## src/rtl/drp_pkg.sv

```systemverilog
// -----------------------------------------------------------------------------
// drp_pkg
// Shared definitions for the DRP (dithered relatively prime) interleaver family:
//   - state_t        : interleaver stream FSM states
//   - drp_we/ws/wp/wa/wc : derived field widths (never below 1 bit)
//   - drp_off        : per-lane edge offset OFF_l = (DRP_p*l) mod E
//   - drp_step       : per-cycle base increment STEP = (DRP_p*z) mod E
//   - drp_cfg_ok     : elaboration-time legality check of the parameter set
// -----------------------------------------------------------------------------
package drp_pkg;

    typedef enum logic {
        ST_IDLE = 1'b0,
        ST_RUN  = 1'b1
    } state_t;

    function automatic int drp_clog2_min1(input int v);
        return ($clog2(v) < 1) ? 1 : $clog2(v);
    endfunction

    // Edge index width.
    function automatic int drp_we(input int fo, input int p);
        return drp_clog2_min1(fo * p);
    endfunction

    // Seed port width: one bit wider than an edge index so that out-of-range
    // seeds (seed >= E) can be presented and flagged even when E is a power of 2.
    function automatic int drp_ws(input int fo, input int p);
        return drp_we(fo, p) + 1;
    endfunction

    function automatic int drp_wp(input int p);
        return drp_clog2_min1(p);
    endfunction

    function automatic int drp_wa(input int p, input int z);
        return drp_clog2_min1(p / z);
    endfunction

    function automatic int drp_wc(input int fo, input int p, input int z);
        return drp_clog2_min1((fo * p) / z);
    endfunction

    function automatic int drp_off(input int drp_p, input int l, input int e);
        return (drp_p * l) % e;
    endfunction

    function automatic int drp_step(input int drp_p, input int z, input int e);
        return (drp_p * z) % e;
    endfunction

    function automatic int drp_gcd(input int a, input int b);
        int x;
        int y;
        int t;
        x = a;
        y = b;
        while (y != 0) begin
            t = x % y;
            x = y;
            y = t;
        end
        return x;
    endfunction

    // Legal set: z divides p, 1 <= DRP_p < E, DRP_p coprime to E (and so to z, p).
    function automatic bit drp_cfg_ok(input int fo, input int p, input int z, input int drp_p);
        int e;
        e = fo * p;
        if (fo < 1 || p < 1 || z < 1) return 1'b0;
        if ((p % z) != 0) return 1'b0;
        if (drp_p < 1 || drp_p >= e) return 1'b0;
        if (drp_gcd(drp_p, e) != 1) return 1'b0;
        if (drp_gcd(drp_p, z) != 1) return 1'b0;
        return 1'b1;
    endfunction

endpackage

```

## src/rtl/drp_bank_decoder.sv

```systemverilog
// -----------------------------------------------------------------------------
// drp_bank_decoder
// Combinational routing of z neuron indices (one per lane) to the per-bank
// address package. Lane neuron n lives in bank n mod z at address n / z.
// The lanes of one beat are assumed to hit distinct banks; each bank slot
// takes the address of the lane that targets it (0 if none does).
//
// Ports:
//   memory_index     in  WP*z  lane l neuron index in [l*WP +: WP]
//   address_package  out WA*z  bank b address in [b*WA +: WA]
// -----------------------------------------------------------------------------
module drp_bank_decoder
    import drp_pkg::*;
#(
    parameter  int p  = 16,
    parameter  int z  = 8,
    localparam int WP = drp_wp(p),
    localparam int WA = drp_wa(p, z)
) (
    input  logic [WP*z-1:0] memory_index,
    output logic [WA*z-1:0] address_package
);

    always_comb begin
        address_package = '0;
        for (int b = 0; b < z; b++) begin
            for (int l = 0; l < z; l++) begin
                if ((int'(memory_index[l*WP +: WP]) % z) == b) begin
                    address_package[b*WA +: WA] = WA'(int'(memory_index[l*WP +: WP]) / z);
                end
            end
        end
    end

endmodule

```

## src/rtl/drp_interleaver_stream.sv

```systemverilog
// -----------------------------------------------------------------------------
// drp_interleaver_stream
// Sequential DRP edge interleaver. On start it streams the C = fo*p/z cycles of
// a junction; beat c carries, for lane l, the neuron of edge e = c*z + l under
// pi(e) = (s + DRP_p*e) mod E, plus the per-bank address package. The base
// b_c = (s + DRP_p*z*c) mod E is advanced incrementally by a constant STEP, and
// each lane adds an elaboration constant OFF_l; both use a single conditional
// subtract of E, so there are no multipliers in the datapath.
//
// Optional feature macro: DRP_DITHER_EN
//   defined   : output lane l carries the result of lane (l + cycle) mod z
//               (barrel rotate); address_package is unaffected.
//   undefined : lane l carries edge c*z + l, no rotator.
//
// Ports:
//   clk              in   1     clock
//   reset            in   1     synchronous, active-high
//   start            in   1     begin a pass (sampled only in IDLE)
//   seed             in   WE+1  RP offset s, captured with start
//   out_ready        in   1     consumer accepts the beat
//   out_valid        out  1     beat valid
//   out_last         out  1     beat is cycle C-1
//   cycle_index      out  WC    cycle number of current beat
//   memory_index     out  WP*z  lane l neuron in [l*WP +: WP]
//   address_package  out  WA*z  bank b address in [b*WA +: WA]
//   busy             out  1     not in IDLE
//   done             out  1     pulse after the last beat is accepted
//   seed_err         out  1     pulse when start is taken with seed >= E
// -----------------------------------------------------------------------------
module drp_interleaver_stream
    import drp_pkg::*;
#(
    parameter  int fo    = 2,
    parameter  int p     = 16,
    parameter  int z     = 8,
    parameter  int DRP_p = 5,
    localparam int E     = fo * p,
    localparam int C     = E / z,
    localparam int WE    = drp_we(fo, p),
    localparam int WS    = drp_ws(fo, p),
    localparam int WP    = drp_wp(p),
    localparam int WA    = drp_wa(p, z),
    localparam int WC    = drp_wc(fo, p, z)
) (
    input  logic            clk,
    input  logic            reset,
    input  logic            start,
    input  logic [WS-1:0]   seed,
    input  logic            out_ready,
    output logic            out_valid,
    output logic            out_last,
    output logic [WC-1:0]   cycle_index,
    output logic [WP*z-1:0] memory_index,
    output logic [WA*z-1:0] address_package,
    output logic            busy,
    output logic            done,
    output logic            seed_err
);

    if (!drp_cfg_ok(fo, p, z, DRP_p)) begin : g_cfg_bad
        $error("drp_interleaver_stream: illegal parameter set (need z | p, gcd(DRP_p, E) = 1, 1 <= DRP_p < E)");
    end

    localparam logic [WE:0]   E_V    = (WE+1)'(E);
    localparam logic [WE:0]   P_V    = (WE+1)'(p);
    localparam logic [WE:0]   STEP_V = (WE+1)'(drp_step(DRP_p, z, E));
    localparam logic [WC-1:0] LAST_C = WC'(C - 1);

    state_t          state_q;
    state_t          state_d;
    logic [WE-1:0]   base_q;
    logic            load;
    logic            adv;
    logic            fin;
    logic            bad_seed;
    logic [WE:0]     base_sum;
    logic [WE-1:0]   base_adv;
    logic [WE-1:0]   base_nxt;
    logic [WC-1:0]   cyc_nxt;
    logic [WP*z-1:0] lane_nrn;
    logic [WP*z-1:0] mi_nxt;
    logic [WA*z-1:0] ap_nxt;

    // seed is one bit wider than an edge index, so the compare is exact.
    assign bad_seed = (seed >= WS'(E_V));

    always_comb begin
        state_d = state_q;
        load    = 1'b0;
        adv     = 1'b0;
        fin     = 1'b0;
        case (state_q)
            ST_IDLE: begin
                if (start) begin
                    load    = 1'b1;
                    state_d = ST_RUN;
                end
            end
            ST_RUN: begin
                // out_valid is high throughout RUN, so out_ready alone is the handshake.
                if (out_ready) begin
                    if (cycle_index == LAST_C) begin
                        fin     = 1'b1;
                        state_d = ST_IDLE;
                    end else begin
                        adv = 1'b1;
                    end
                end
            end
            default: state_d = ST_IDLE;
        endcase
    end

    // Incremental base update: b_{c+1} = (b_c + STEP) mod E.
    assign base_sum = {1'b0, base_q} + STEP_V;
    assign base_adv = (base_sum >= E_V) ? WE'(base_sum - E_V) : WE'(base_sum);
    assign base_nxt = load ? (bad_seed ? '0 : seed[WE-1:0]) : base_adv;
    assign cyc_nxt  = load ? '0 : cycle_index + WC'(1);

    // Per-lane pi = (b + OFF_l) mod E, then neuron = pi mod p.
    for (genvar l = 0; l < z; l++) begin : g_lane
        localparam logic [WE:0] OFF = (WE+1)'(drp_off(DRP_p, l, E));
        logic [WE:0] sum;
        logic [WE:0] pi;
        assign sum = {1'b0, base_nxt} + OFF;
        assign pi  = (sum >= E_V) ? sum - E_V : sum;
        assign lane_nrn[l*WP +: WP] = WP'(pi % P_V);
    end

`ifdef DRP_DITHER_EN
    // Write dither: output lane l takes lane (l + cycle) mod z. A rotation keeps
    // the set of banks per beat unchanged, so the beat stays clash-free.
    always_comb begin
        mi_nxt = '0;
        for (int l = 0; l < z; l++) begin
            mi_nxt[l*WP +: WP] = lane_nrn[((l + int'(cyc_nxt)) % z)*WP +: WP];
        end
    end
`else
    assign mi_nxt = lane_nrn;
`endif

    // Bank routing depends only on the lane set, so the unrotated lanes feed it.
    drp_bank_decoder #(
        .p (p),
        .z (z)
    ) u_bank_decoder (
        .memory_index    (lane_nrn),
        .address_package (ap_nxt)
    );

    always_ff @(posedge clk) begin
        if (reset) begin
            state_q         <= ST_IDLE;
            base_q          <= '0;
            cycle_index     <= '0;
            out_valid       <= 1'b0;
            out_last        <= 1'b0;
            busy            <= 1'b0;
            done            <= 1'b0;
            seed_err        <= 1'b0;
            memory_index    <= '0;
            address_package <= '0;
        end else begin
            state_q   <= state_d;
            out_valid <= (state_d == ST_RUN);
            busy      <= (state_d == ST_RUN);
            done      <= fin;
            seed_err  <= load & bad_seed;
            if (load | adv) begin
                base_q          <= base_nxt;
                cycle_index     <= cyc_nxt;
                out_last        <= (cyc_nxt == LAST_C);
                memory_index    <= mi_nxt;
                address_package <= ap_nxt;
            end else if (fin) begin
                out_last <= 1'b0;
            end
        end
    end

endmodule

```

## config.mk

```make
export PLATFORM = asap7
export DESIGN_NAME = drp_interleaver_stream
export DESIGN_NICKNAME = d
export VERILOG_FILES = /design/src/rtl/drp_pkg.sv /design/src/rtl/drp_bank_decoder.sv /design/src/rtl/drp_interleaver_stream.sv
export SDC_FILE = /design/constraint.sdc
export NUM_CORES = 1
export LEC_CHECK = 0
export ABC_CLOCK_PERIOD_IN_PS = 340
export BUFFER_PORTS_ARGS = -buffer_cell BUFx2_ASAP7_75t_R
export CAP_MARGIN = 10
export CORE_MARGIN = 1.2
export CORE_UTILIZATION = 35
export CORNER = BC
export CTS_BUF_LIST = BUFx4_ASAP7_75t_R
export CTS_CLUSTER_DIAMETER = 15
export DETAILED_ROUTE_END_ITERATION = 8
export PLACE_DENSITY_LB_ADDON = 0.05
export SYNTH_ARGS = -nofsm -noshare
export SYNTH_HDL_FRONTEND = slang
export SYNTH_SLANG_ARGS = --single-unit
```

## constraint.sdc

```tcl
# times in ps, capacitances in fF
create_clock -name clk -period 340 [get_ports clk]
set_input_delay 34 -clock clk [delete_from_list [all_inputs] [get_ports clk]]
set_output_delay 34 -clock clk [all_outputs]
set_load 3 [all_outputs]
```

### Word level (Yosys, flattened, before mapping)

Index checks and enable logic that the tools add are counted.

* reduce and logical (&&, ||, !) cells: 9
* add/sub/neg operators: 18
* muxes and demuxes: 88
* eq/ne operators: 58
* magnitude comparators: 10
* bitwise operators: 3

Operator list (count)
* $logic_not 32->1: 8
* $eq 3x3->1 const B: 32
* $mux 1: 75
* $ge 6x6->1 const B: 9
* $eq 3x2->1 const B: 16
* $mux 4: 8
* $sub 4x1->4 const B: 8
* $eq 3x1->1 const B: 8
* $add 5x4->6 const B: 3
* $add 5x5->6 const B: 3
* $mux 5: 3
* $add 5x2->6 const B: 1
* $add 5x3->6 const B: 1
* $ge 5x6->1 const B: 1
* $sub 5x1->5 const B: 1
* $eq 2x2->1 const B: 2
* $add 2x1->2 const B: 1
* $mux 2: 1
* $pmux 1 s2: 1
* $reduce_bool 2->1: 1
* $and 1x1->1: 1
* $not 1->1: 1
* $or 1x1->1: 1

* word-level logic and storage cells: 194
* output and inout bits: 47
* bits of input ports: 10
* bits in registers: 51

### Logic depth before layout (Yosys ltp)

Gate-level depths: netlist (run 1).

* word-level depth: 15
* depth in mapped cells: 7
* depth with buffers taken out: 5

### By module

From an unflattened synthesis (run 1), not the netlist that was laid out.

* cells, all modules: 429
* area total of the unflattened synthesis: 46.248 um^2

Modules (own cells, without submodules)
* drp_interleaver_stream: sequential area each 10.498 um^2, area each 26.244 um^2, instances 1, cells an instance 218
* drp_bank_decoder: sequential area each 0.000 um^2, area each 20.004 um^2, instances 1, cells an instance 211

### Least setup slack after synthesis (run 1)

OpenSTA, ideal clock, no wires.

* path type: reg-to-reg
* from: register state_q
* to: register address_package[2]
* slack: 150.2 ps
* period minus slack after synthesis: 189.8 ps
* setup time: 15.3 ps
* data required time: 324.7 ps
* data arrival time: 174.5 ps
* cell stages (with the launch flop): 8
* buffers on the path: 2
* cell sequence: DFFHQNx1 > BUFx6f > NAND2x2 > OR3x2 > NAND2x2 > BUFx6f > AND5x1 > AO221x2

* longest elaborated chain between the ends: 13
* elaborated cells between the ends (all ways): 51
* those cells by class: 15 x add/sub; 8 x order compare; 8 x eq/ne; 19 x mux; 1 x bitwise

RTL lines
* from (decl): RTL line drp_interleaver_stream.sv:69 `state_t state_q;`
* from (signal assigned): RTL line drp_interleaver_stream.sv:165 `state_q <= state_d;`
* $mux 1: RTL line drp_interleaver_stream.sv:92 `case (state_q)`
* $mux 5: RTL line drp_interleaver_stream.sv:117 `assign base_nxt = load ? (bad_seed ? '0 : seed[WE-1:0]) : base_adv;`
* $add 5x3->6 (tied with other cells): RTL line drp_interleaver_stream.sv:125 `assign sum = {1'b0, base_nxt} + OFF;`
* $ge 6x6->1 (tied with other cells): RTL line drp_interleaver_stream.sv:126 `assign pi = (sum >= E_V) ? sum - E_V : sum;`
* $mux 4 or $eq 3x3->1 (tied branches): RTL line drp_interleaver_stream.sv:126, drp_bank_decoder.sv:28
* $eq 3x3->1 or $mux 1 (tied branches): RTL line drp_bank_decoder.sv:28 `if ((int'(memory_index[l*WP +: WP]) % z) == b) begin`
* $mux 1 (7 in series): RTL line drp_bank_decoder.sv:28
* to (signal assigned): RTL line drp_interleaver_stream.sv:175 `address_package <= ap_nxt;`
* to (decl): RTL line drp_interleaver_stream.sv:54 `output logic [WA*z-1:0] address_package,`

Several ways; a longest one is shown, not always the timed one.
A chain may end at the register's enable or synchronous reset.

### Final worst setup path (run 1)

Same ends and word-level chain as after synthesis.

==> results of run 1 <==
flip-flops by register name, summed over array words and instances (netlist names):
signal           cells
memory_index        22
address_package      8
cycle_index          2
done                 1
out_last             1
seed_err             1
state_q              1
worst max-delay path by stage:
stage                                      endpoint  depth (start not counted)
finish              address_package[2]$_SDFFE_PP0P_                          5
global route          memory_index[27]$_SDFFE_PP0P_                          6
CTS                   memory_index[27]$_SDFFE_PP0P_                          6
detailed placement  address_package[2]$_SDFFE_PP0P_                          5
global placement    address_package[2]$_SDFFE_PP0P_                          5
floorplan           address_package[2]$_SDFFE_PP0P_                          7
metal layers:
metal / track usage [%] / vias up / share of wire (%)
M3: 9.95 / 78 / 43
M4: 2.27 / 35 / 6.8
M5: 2.43 / 0 / 6.0
M7: 0 / - / 0
M6: 0 / 0 / 0
M2: 11.9 / 1067 / 44
M1: - / 831 / -
final cells by class:
class / count / area [sq um] / share of cell area (%)
multi-input cells: 133 / 15.2 / 44.2
flip-flops and latches: 36 / 10.5 / 30.5
well taps: 66 / 1.92 / 5.58
clock buffers: 6 / 0.612 / 1.78
inverters: 43 / 1.90 / 5.50
clock inverters: 2 / 0.131 / 0.381
repair buffers: 57 / 4.18 / 12.1
synth_stat cells:
| master | instances | area [sq um] |
|---|---|---|
| AND2x2 | 12 | 1.05 |
| AND3x1 | 12 | 1.05 |
| AND4x1 | 2 | 0.204 |
| AND5x1 | 1 | 0.117 |
| AO21x1 | 13 | 1.14 |
| AO21x2 | 1 | 0.102 |
| AO221x1 | 1 | 0.146 |
| AO221x2 | 1 | 0.160 |
| AO22x1 | 3 | 0.394 |
| AO22x2 | 2 | 0.292 |
| AO31x2 | 3 | 0.700 |
| AO32x1 | 1 | 0.117 |
| AOI211x1 | 4 | 0.700 |
| AOI21x1 | 8 | 0.933 |
| AOI22x1 | 1 | 0.146 |
| BUFx12f | 1 | 0.262 |
| BUFx2 | 19 | 1.39 |
| BUFx6f | 5 | 0.729 |
| DFFHQNx1 | 36 | 10.5 |
| INVx1 | 42 | 1.84 |
| INVx2 | 1 | 0.0583 |
| MAJx2 | 1 | 0.131 |
| NAND2x1 | 8 | 0.700 |
| NAND2x2 | 2 | 0.292 |
| NOR2x1 | 11 | 0.962 |
| NOR2x2 | 1 | 0.146 |
| OA211x2 | 8 | 0.933 |
| OA21x2 | 9 | 0.919 |
| OA31x2 | 4 | 0.875 |
| OAI21x1 | 2 | 0.233 |
| OR2x2 | 7 | 0.612 |
| OR3x1 | 2 | 0.175 |
| OR3x2 | 2 | 0.204 |
| OR4x1 | 1 | 0.102 |
| XNOR2x1 | 2 | 0.350 |
| XNOR2x2 | 4 | 0.642 |
| XOR2x1 | 4 | 0.700 |
report_power, final:
group	total, mW	internal (mW)	switching [mW]
registers	0.188	0.179	0.00911
logic	0.130	0.0602	0.0699
clock network	0.101	0.0447	0.0558
logic make-up after synthesis:
| kind of cell | synth area share [%] |
|---|---|
| buf+inv | 14.2 |
| compound gates | 26.0 |
| simple gates | 18.7 |
| flops | 35.0 |
| xor+xnor | 5.64 |
| fa+ha+maj | 0.438 |
critical path: cells and delay by family, from the launching register on:
kind / cells / cell delay, ps
AOI/OAI and AO/OA: 3 / 97
and+or+nand+nor: 2 / 63
DFF: 1 / 62
through the flow:
step	instances	area (sq um)
6_report	343	34.5
5_1_grt	343	34.5
4_1_cts	343	34.5
3_5_place_dp	335	33.7
3_3_place_gp	335	33.7
2_1_floorplan	237	30.0
==> flow_summary.yaml, run 1 <==
critical_path:
  critical_path_arrival_ps: 266
  path_max_fanout: 15
  slowest_stage: "DFFHQNx1"
  regToRegSetupSlack_ps: 107
  slowest_delay_ps: 62
  crit_type: "register to register"
  cp_data_required_time_ps: 373
  end_kind: "register"
  reg2reg_from: "state_q$_SDFF_PP0_"
  cp-start-kind: "register"
  critPathLaunch: "state_q$_SDFF_PP0_"
  crit-reg2reg-capture: "address_package[2]$_SDFFE_PP0P_"
  path_cells: "NAND2x2, OA31x2, AO21x2, AND5x1, AO221x2"
  worstRegToRegCells: 5
place:
  portBuffers: 55
  dp_hpwl_microns: 423
  place.gp.congestion: 0.532
  place_ws_ps: 105
power:
  leakagePower_nw: 20.2
  ir_drop_v: 0.00236
  power_density_mw_per_mm2: 12200
  power_uw: 419
logic_synthesis:
  syn_area_per_cell_sq_um: 0.127
  synth_seq_cells: 36
  postSynthCellCount: 237
  synth-seq-area-share_pct: 35.0
  yosys_warnings: 1
  syn-num-nets: 247
  ys_types: 37
  synth.cell_area_sq_um: 30.0
sta:
  fin_hold_ws_ps: 9.90
  hold_viol_final: 0
  fin_crit_sh_pct: 68.5
  timing.fmax_ghz: 4.30
  relSlewSlack_pct: 72.3
  worst_pin_slew_ps: 88.7
  setup_tns_ps: 0
  rsz0062_at_grt: "false"
  layout_setup_ws_ps: 107
  report.final.slew_viol_count: 0
  period_minus_slack_ps: 233
  fin_skew_ps: 2.29
  setup_viol: 0
clock_network:
  cts_setup_buffers: 0
  tritoncts: "built"
  htree_levels: 2
  ctsResizeCount: 0
  clk_pin_slew_ps: 17
  cts_buffer_depth: 2
  numCtsBuffers: 5
  cts_sinks: 36
  cts_hold_buf: 0
  insertion_delay_ps: 41
  cts-root-buf: "BUFx4"
cells_and_area:
  diodes: 0
  area_growth_pct: 14.9
  final_util_pct: 42.1
  fill_cells: 469
  nNetsFinal: 286
  final_common_cell: "BUFx2"
  drive_gt1_share_pct: 44.4
  layout.cells.most_common_list: "BUFx2, INVx1, DFFHQNx1, AO21x1"
global_routing:
  grt_usage_pct: 5.41
  grt_max_degree: 26
  grt_overflow: 0
  first_global_vias: 2026
  grt_pass1_wl_microns: 951
floorplanning:
  die_area_sq_um: 136
  num_io_pins: 57
  core_area_sq_um: 81.8
  die_height_microns: 11.7
  start_util_pct: 36.7
  die_w_microns: 11.7
  rows: 33
detailed_routing:
  wl_microns: 586
  drt-pass1-iter-count: 2
  drtIter0Drc: 44
  postRouteAntennaNets: 0
  drcViolationCount: 0
  wl_m4_microns: 40
  viasPerCell: 5.86
  wl_per_cell_microns: 1.71
  vias: 2011
  drt-m2-wl_microns: 257
  route.m3.wl_microns: 253
min_path:
  hold_path.class: "input pin to register"
  hold_end: "seed_err$_SDFF_PP0_"
  hp-start: "seed[5]"
  hold_depth: 2
run:
  max-cap-violations: 0
outcome:
  status: "finished, final reports clean"
Note: power is estimated with default switching activity, not from simulation.
==> run 2, diff against run 1 <==
Settings changed: ABC_CLOCK_PERIOD_IN_PS 340 to 240.
Clock period 340 ps to 240 ps, I/O delays scaled along.
==> flow_summary.yaml, run 2 (synthesis results as in run 1) <==
outcome:
  status: "finished, final reports clean"
cells_and_area:
  diodes: 0
  regMostFlops: "memory_index"
  final_area_sq_um: 35.2
  largest_reg_flops: 22
  fill_cells: 469
  nNetsFinal: 293
  drive_gt1_share_pct: 45.8
  layout.cells.most_common_list: "BUFx2, INVx1, DFFHQNx1, AO21x1"
  largestRegisters: "memory_index (22), address_package (8), cycle_index (2)"
  final_common_cell: "BUFx2"
  area_growth_pct: 17.4
sta:
  relSlewSlack_pct: 78.8
  fin_skew_ps: 2.53
  report.final.slew_viol_count: 0
  fin_crit_sh_pct: 86.9
  worst_pin_slew_ps: 67.8
  rsz0062_at_grt: "false"
  setup_tns_ps: 0
  period_minus_slack_ps: 209
  hold_viol_final: 0
  timing.fmax_ghz: 4.79
  setup_viol: 0
floorplanning:
  rows: 33
  start_util_pct: 36.7
  die_area_sq_um: 136
  num_io_pins: 57
  die_w_microns: 11.7
  core_area_sq_um: 81.8
  die_height_microns: 11.7
global_routing:
  grt_usage_pct: 5.51
  grt_pass1_wl_microns: 955
  first_global_vias: 2010
  grt_overflow: 0
  grt_max_degree: 19
power:
  switchingPower_uw: 195
  p_int_uw: 407
  combPwrFrac_pct: 31.7
  switching_share_pct: 32.4
  power_frac_clock_pct: 24.1
  p_seq_share_pct: 44.2
  leakagePower_nw: 20.9
  ir_drop_v: 0.00370
  power_density_mw_per_mm2: 17100
detailed_routing:
  vias: 2060
  viasPerCell: 5.89
  drcViolationCount: 0
  wl_microns: 591
  wl_per_cell_microns: 1.69
  drtIter0Drc: 31
  drt-pass1-iter-count: 2
  postRouteAntennaNets: 0
clock_network:
  cts_setup_buffers: 0
  insertion_delay_ps: 42
  tritoncts: "built"
  htree_levels: 2
  cts_sinks: 36
  cts_buffer_depth: 2
  numCtsBuffers: 5
  cts-root-buf: "BUFx4"
  clk_pin_slew_ps: 17
min_path:
  hold_path.class: "input pin to register"
  hold_end: "seed_err$_SDFF_PP0_"
  hp-start: "seed[5]"
  hold_depth: 3
critical_path:
  slowest_delay_ps: 53
  crit-reg2reg-capture: "address_package[2]$_SDFFE_PP0P_"
  end_kind: "register"
  path_cells: "BUFx3, AO21x1, OA31x2, AO21x2, AND5x1, AO221x2"
  regToRegSetupSlack_ps: 31
  path_max_fanout: 14
  critical_path_arrival_ps: 243
  slowest_stage: "DFFHQNx1"
  crit_type: "register to register"
  reg2reg_from: "state_q$_SDFF_PP0_"
  worstRegToRegCells: 6
  cp-start-kind: "register"
  cp_data_required_time_ps: 275
place:
  dp_hpwl_microns: 437
  dpl-instance-area_sq_um: 34.4
  place.gp.congestion: 0.528
  portBuffers: 55
run:
  max-cap-violations: 0
==> run 2: cell count changes in the layout (fill, tap and decap cells not counted) <==
cell and delta:
BUFx2 +1, BUFx3 +4, BUFx6f +2, INVx3 -1
INVx4 +1
==> run 2: area by class of cell <==
| type | count | area [sq um] | area share (%) |
|---|---|---|---|
| Multi-Input combinational cell | 133 | 15.2 | 43.2 |
| Sequential cell | 36 | 10.5 | 29.8 |
| Timing Repair Buffer | 64 | 4.90 | 13.9 |
| Tap cell | 66 | 1.92 | 5.47 |
| Inverter | 43 | 1.90 | 5.39 |
| Clock buffer | 6 | 0.612 | 1.74 |
| Clock inverter | 2 | 0.146 | 0.414 |
==> run 2: critical path, delay by kind of cell, from the launching register on <==
| kind | cells | cell delay, ps |
|---|---|---|
| simple gates | 1 | 30 |
| compound gates | 4 | 95 |
| buf+inv | 1 | 21 |
| flops | 1 | 53 |
==> run 2: power by group through the flow <==
stage               logic (mW)  clock network [mW]  registers, mW
finish                   0.191               0.145          0.266
CTS                      0.194               0.149          0.266
global placement         0.193                   0          0.274
floorplan                0.159                   0          0.272
global route             0.201               0.156          0.267
detailed placement       0.193                   0          0.274
==> run 2: metal layers <==
layer | GRT usage [%] | share of wire [%] | up-vias | routed length (microns)
M6 | 0 | 0 | 0 | 0
M2 | 12.0 | 42 | 1084 | 250
M3 | 10.3 | 44 | 97 | 262
M5 | 2.46 | 5.2 | 0 | 31
M4 | 2.24 | 8.0 | 36 | 47
M7 | 0 | 0 | - | 0
M1 | - | - | 843 | -
==> run 2: worst max path at each step <==
| stage | endpoint | slack (ps) | cells past startpoint | from |
|---|---|---|---|---|
| 5_1_grt | memory_index[22]$_SDFFE_PP0P_ | 27 | 6 | state_q$_SDFF_PP0_ |
| 6_report | address_package[2]$_SDFFE_PP0P_ | 31 | 6 | state_q$_SDFF_PP0_ |
| 3_3_place_gp | address_package[2]$_SDFFE_PP0P_ | 27 | 6 | state_q$_SDFF_PP0_ |
| 4_1_cts | address_package[2]$_SDFFE_PP0P_ | 31 | 6 | state_q$_SDFF_PP0_ |
| 3_5_place_dp | address_package[2]$_SDFFE_PP0P_ | 27 | 6 | state_q$_SDFF_PP0_ |
| 2_1_floorplan | address_package[2]$_SDFFE_PP0P_ | 50 | 7 | state_q$_SDFF_PP0_ |
==> run 2: repair_timing <==
item | CTS | global route
hold endpoints to repair | 1 | 0
resized for setup | 0 | 0
hold buffers | 1 | 0
endpoints found under the setup margin | 0 | 0
==> run 2: per-stage QoR <==
stage	setup slack, ps	total power [mW]	cells	utilization [%]	hold WS (ps)
3_5_place_dp	27.2	0.467	341	42.0	40.8
4_1_cts	31.1	0.609	350	43.0	10.7
3_3_place_gp	27.2	0.467	341	42.0	40.9
5_1_grt	27.0	0.624	350	43.0	10.9
2_1_floorplan	50.2	0.432	237	-	23.5
6_report	31.4	0.603	350	43.0	10.8
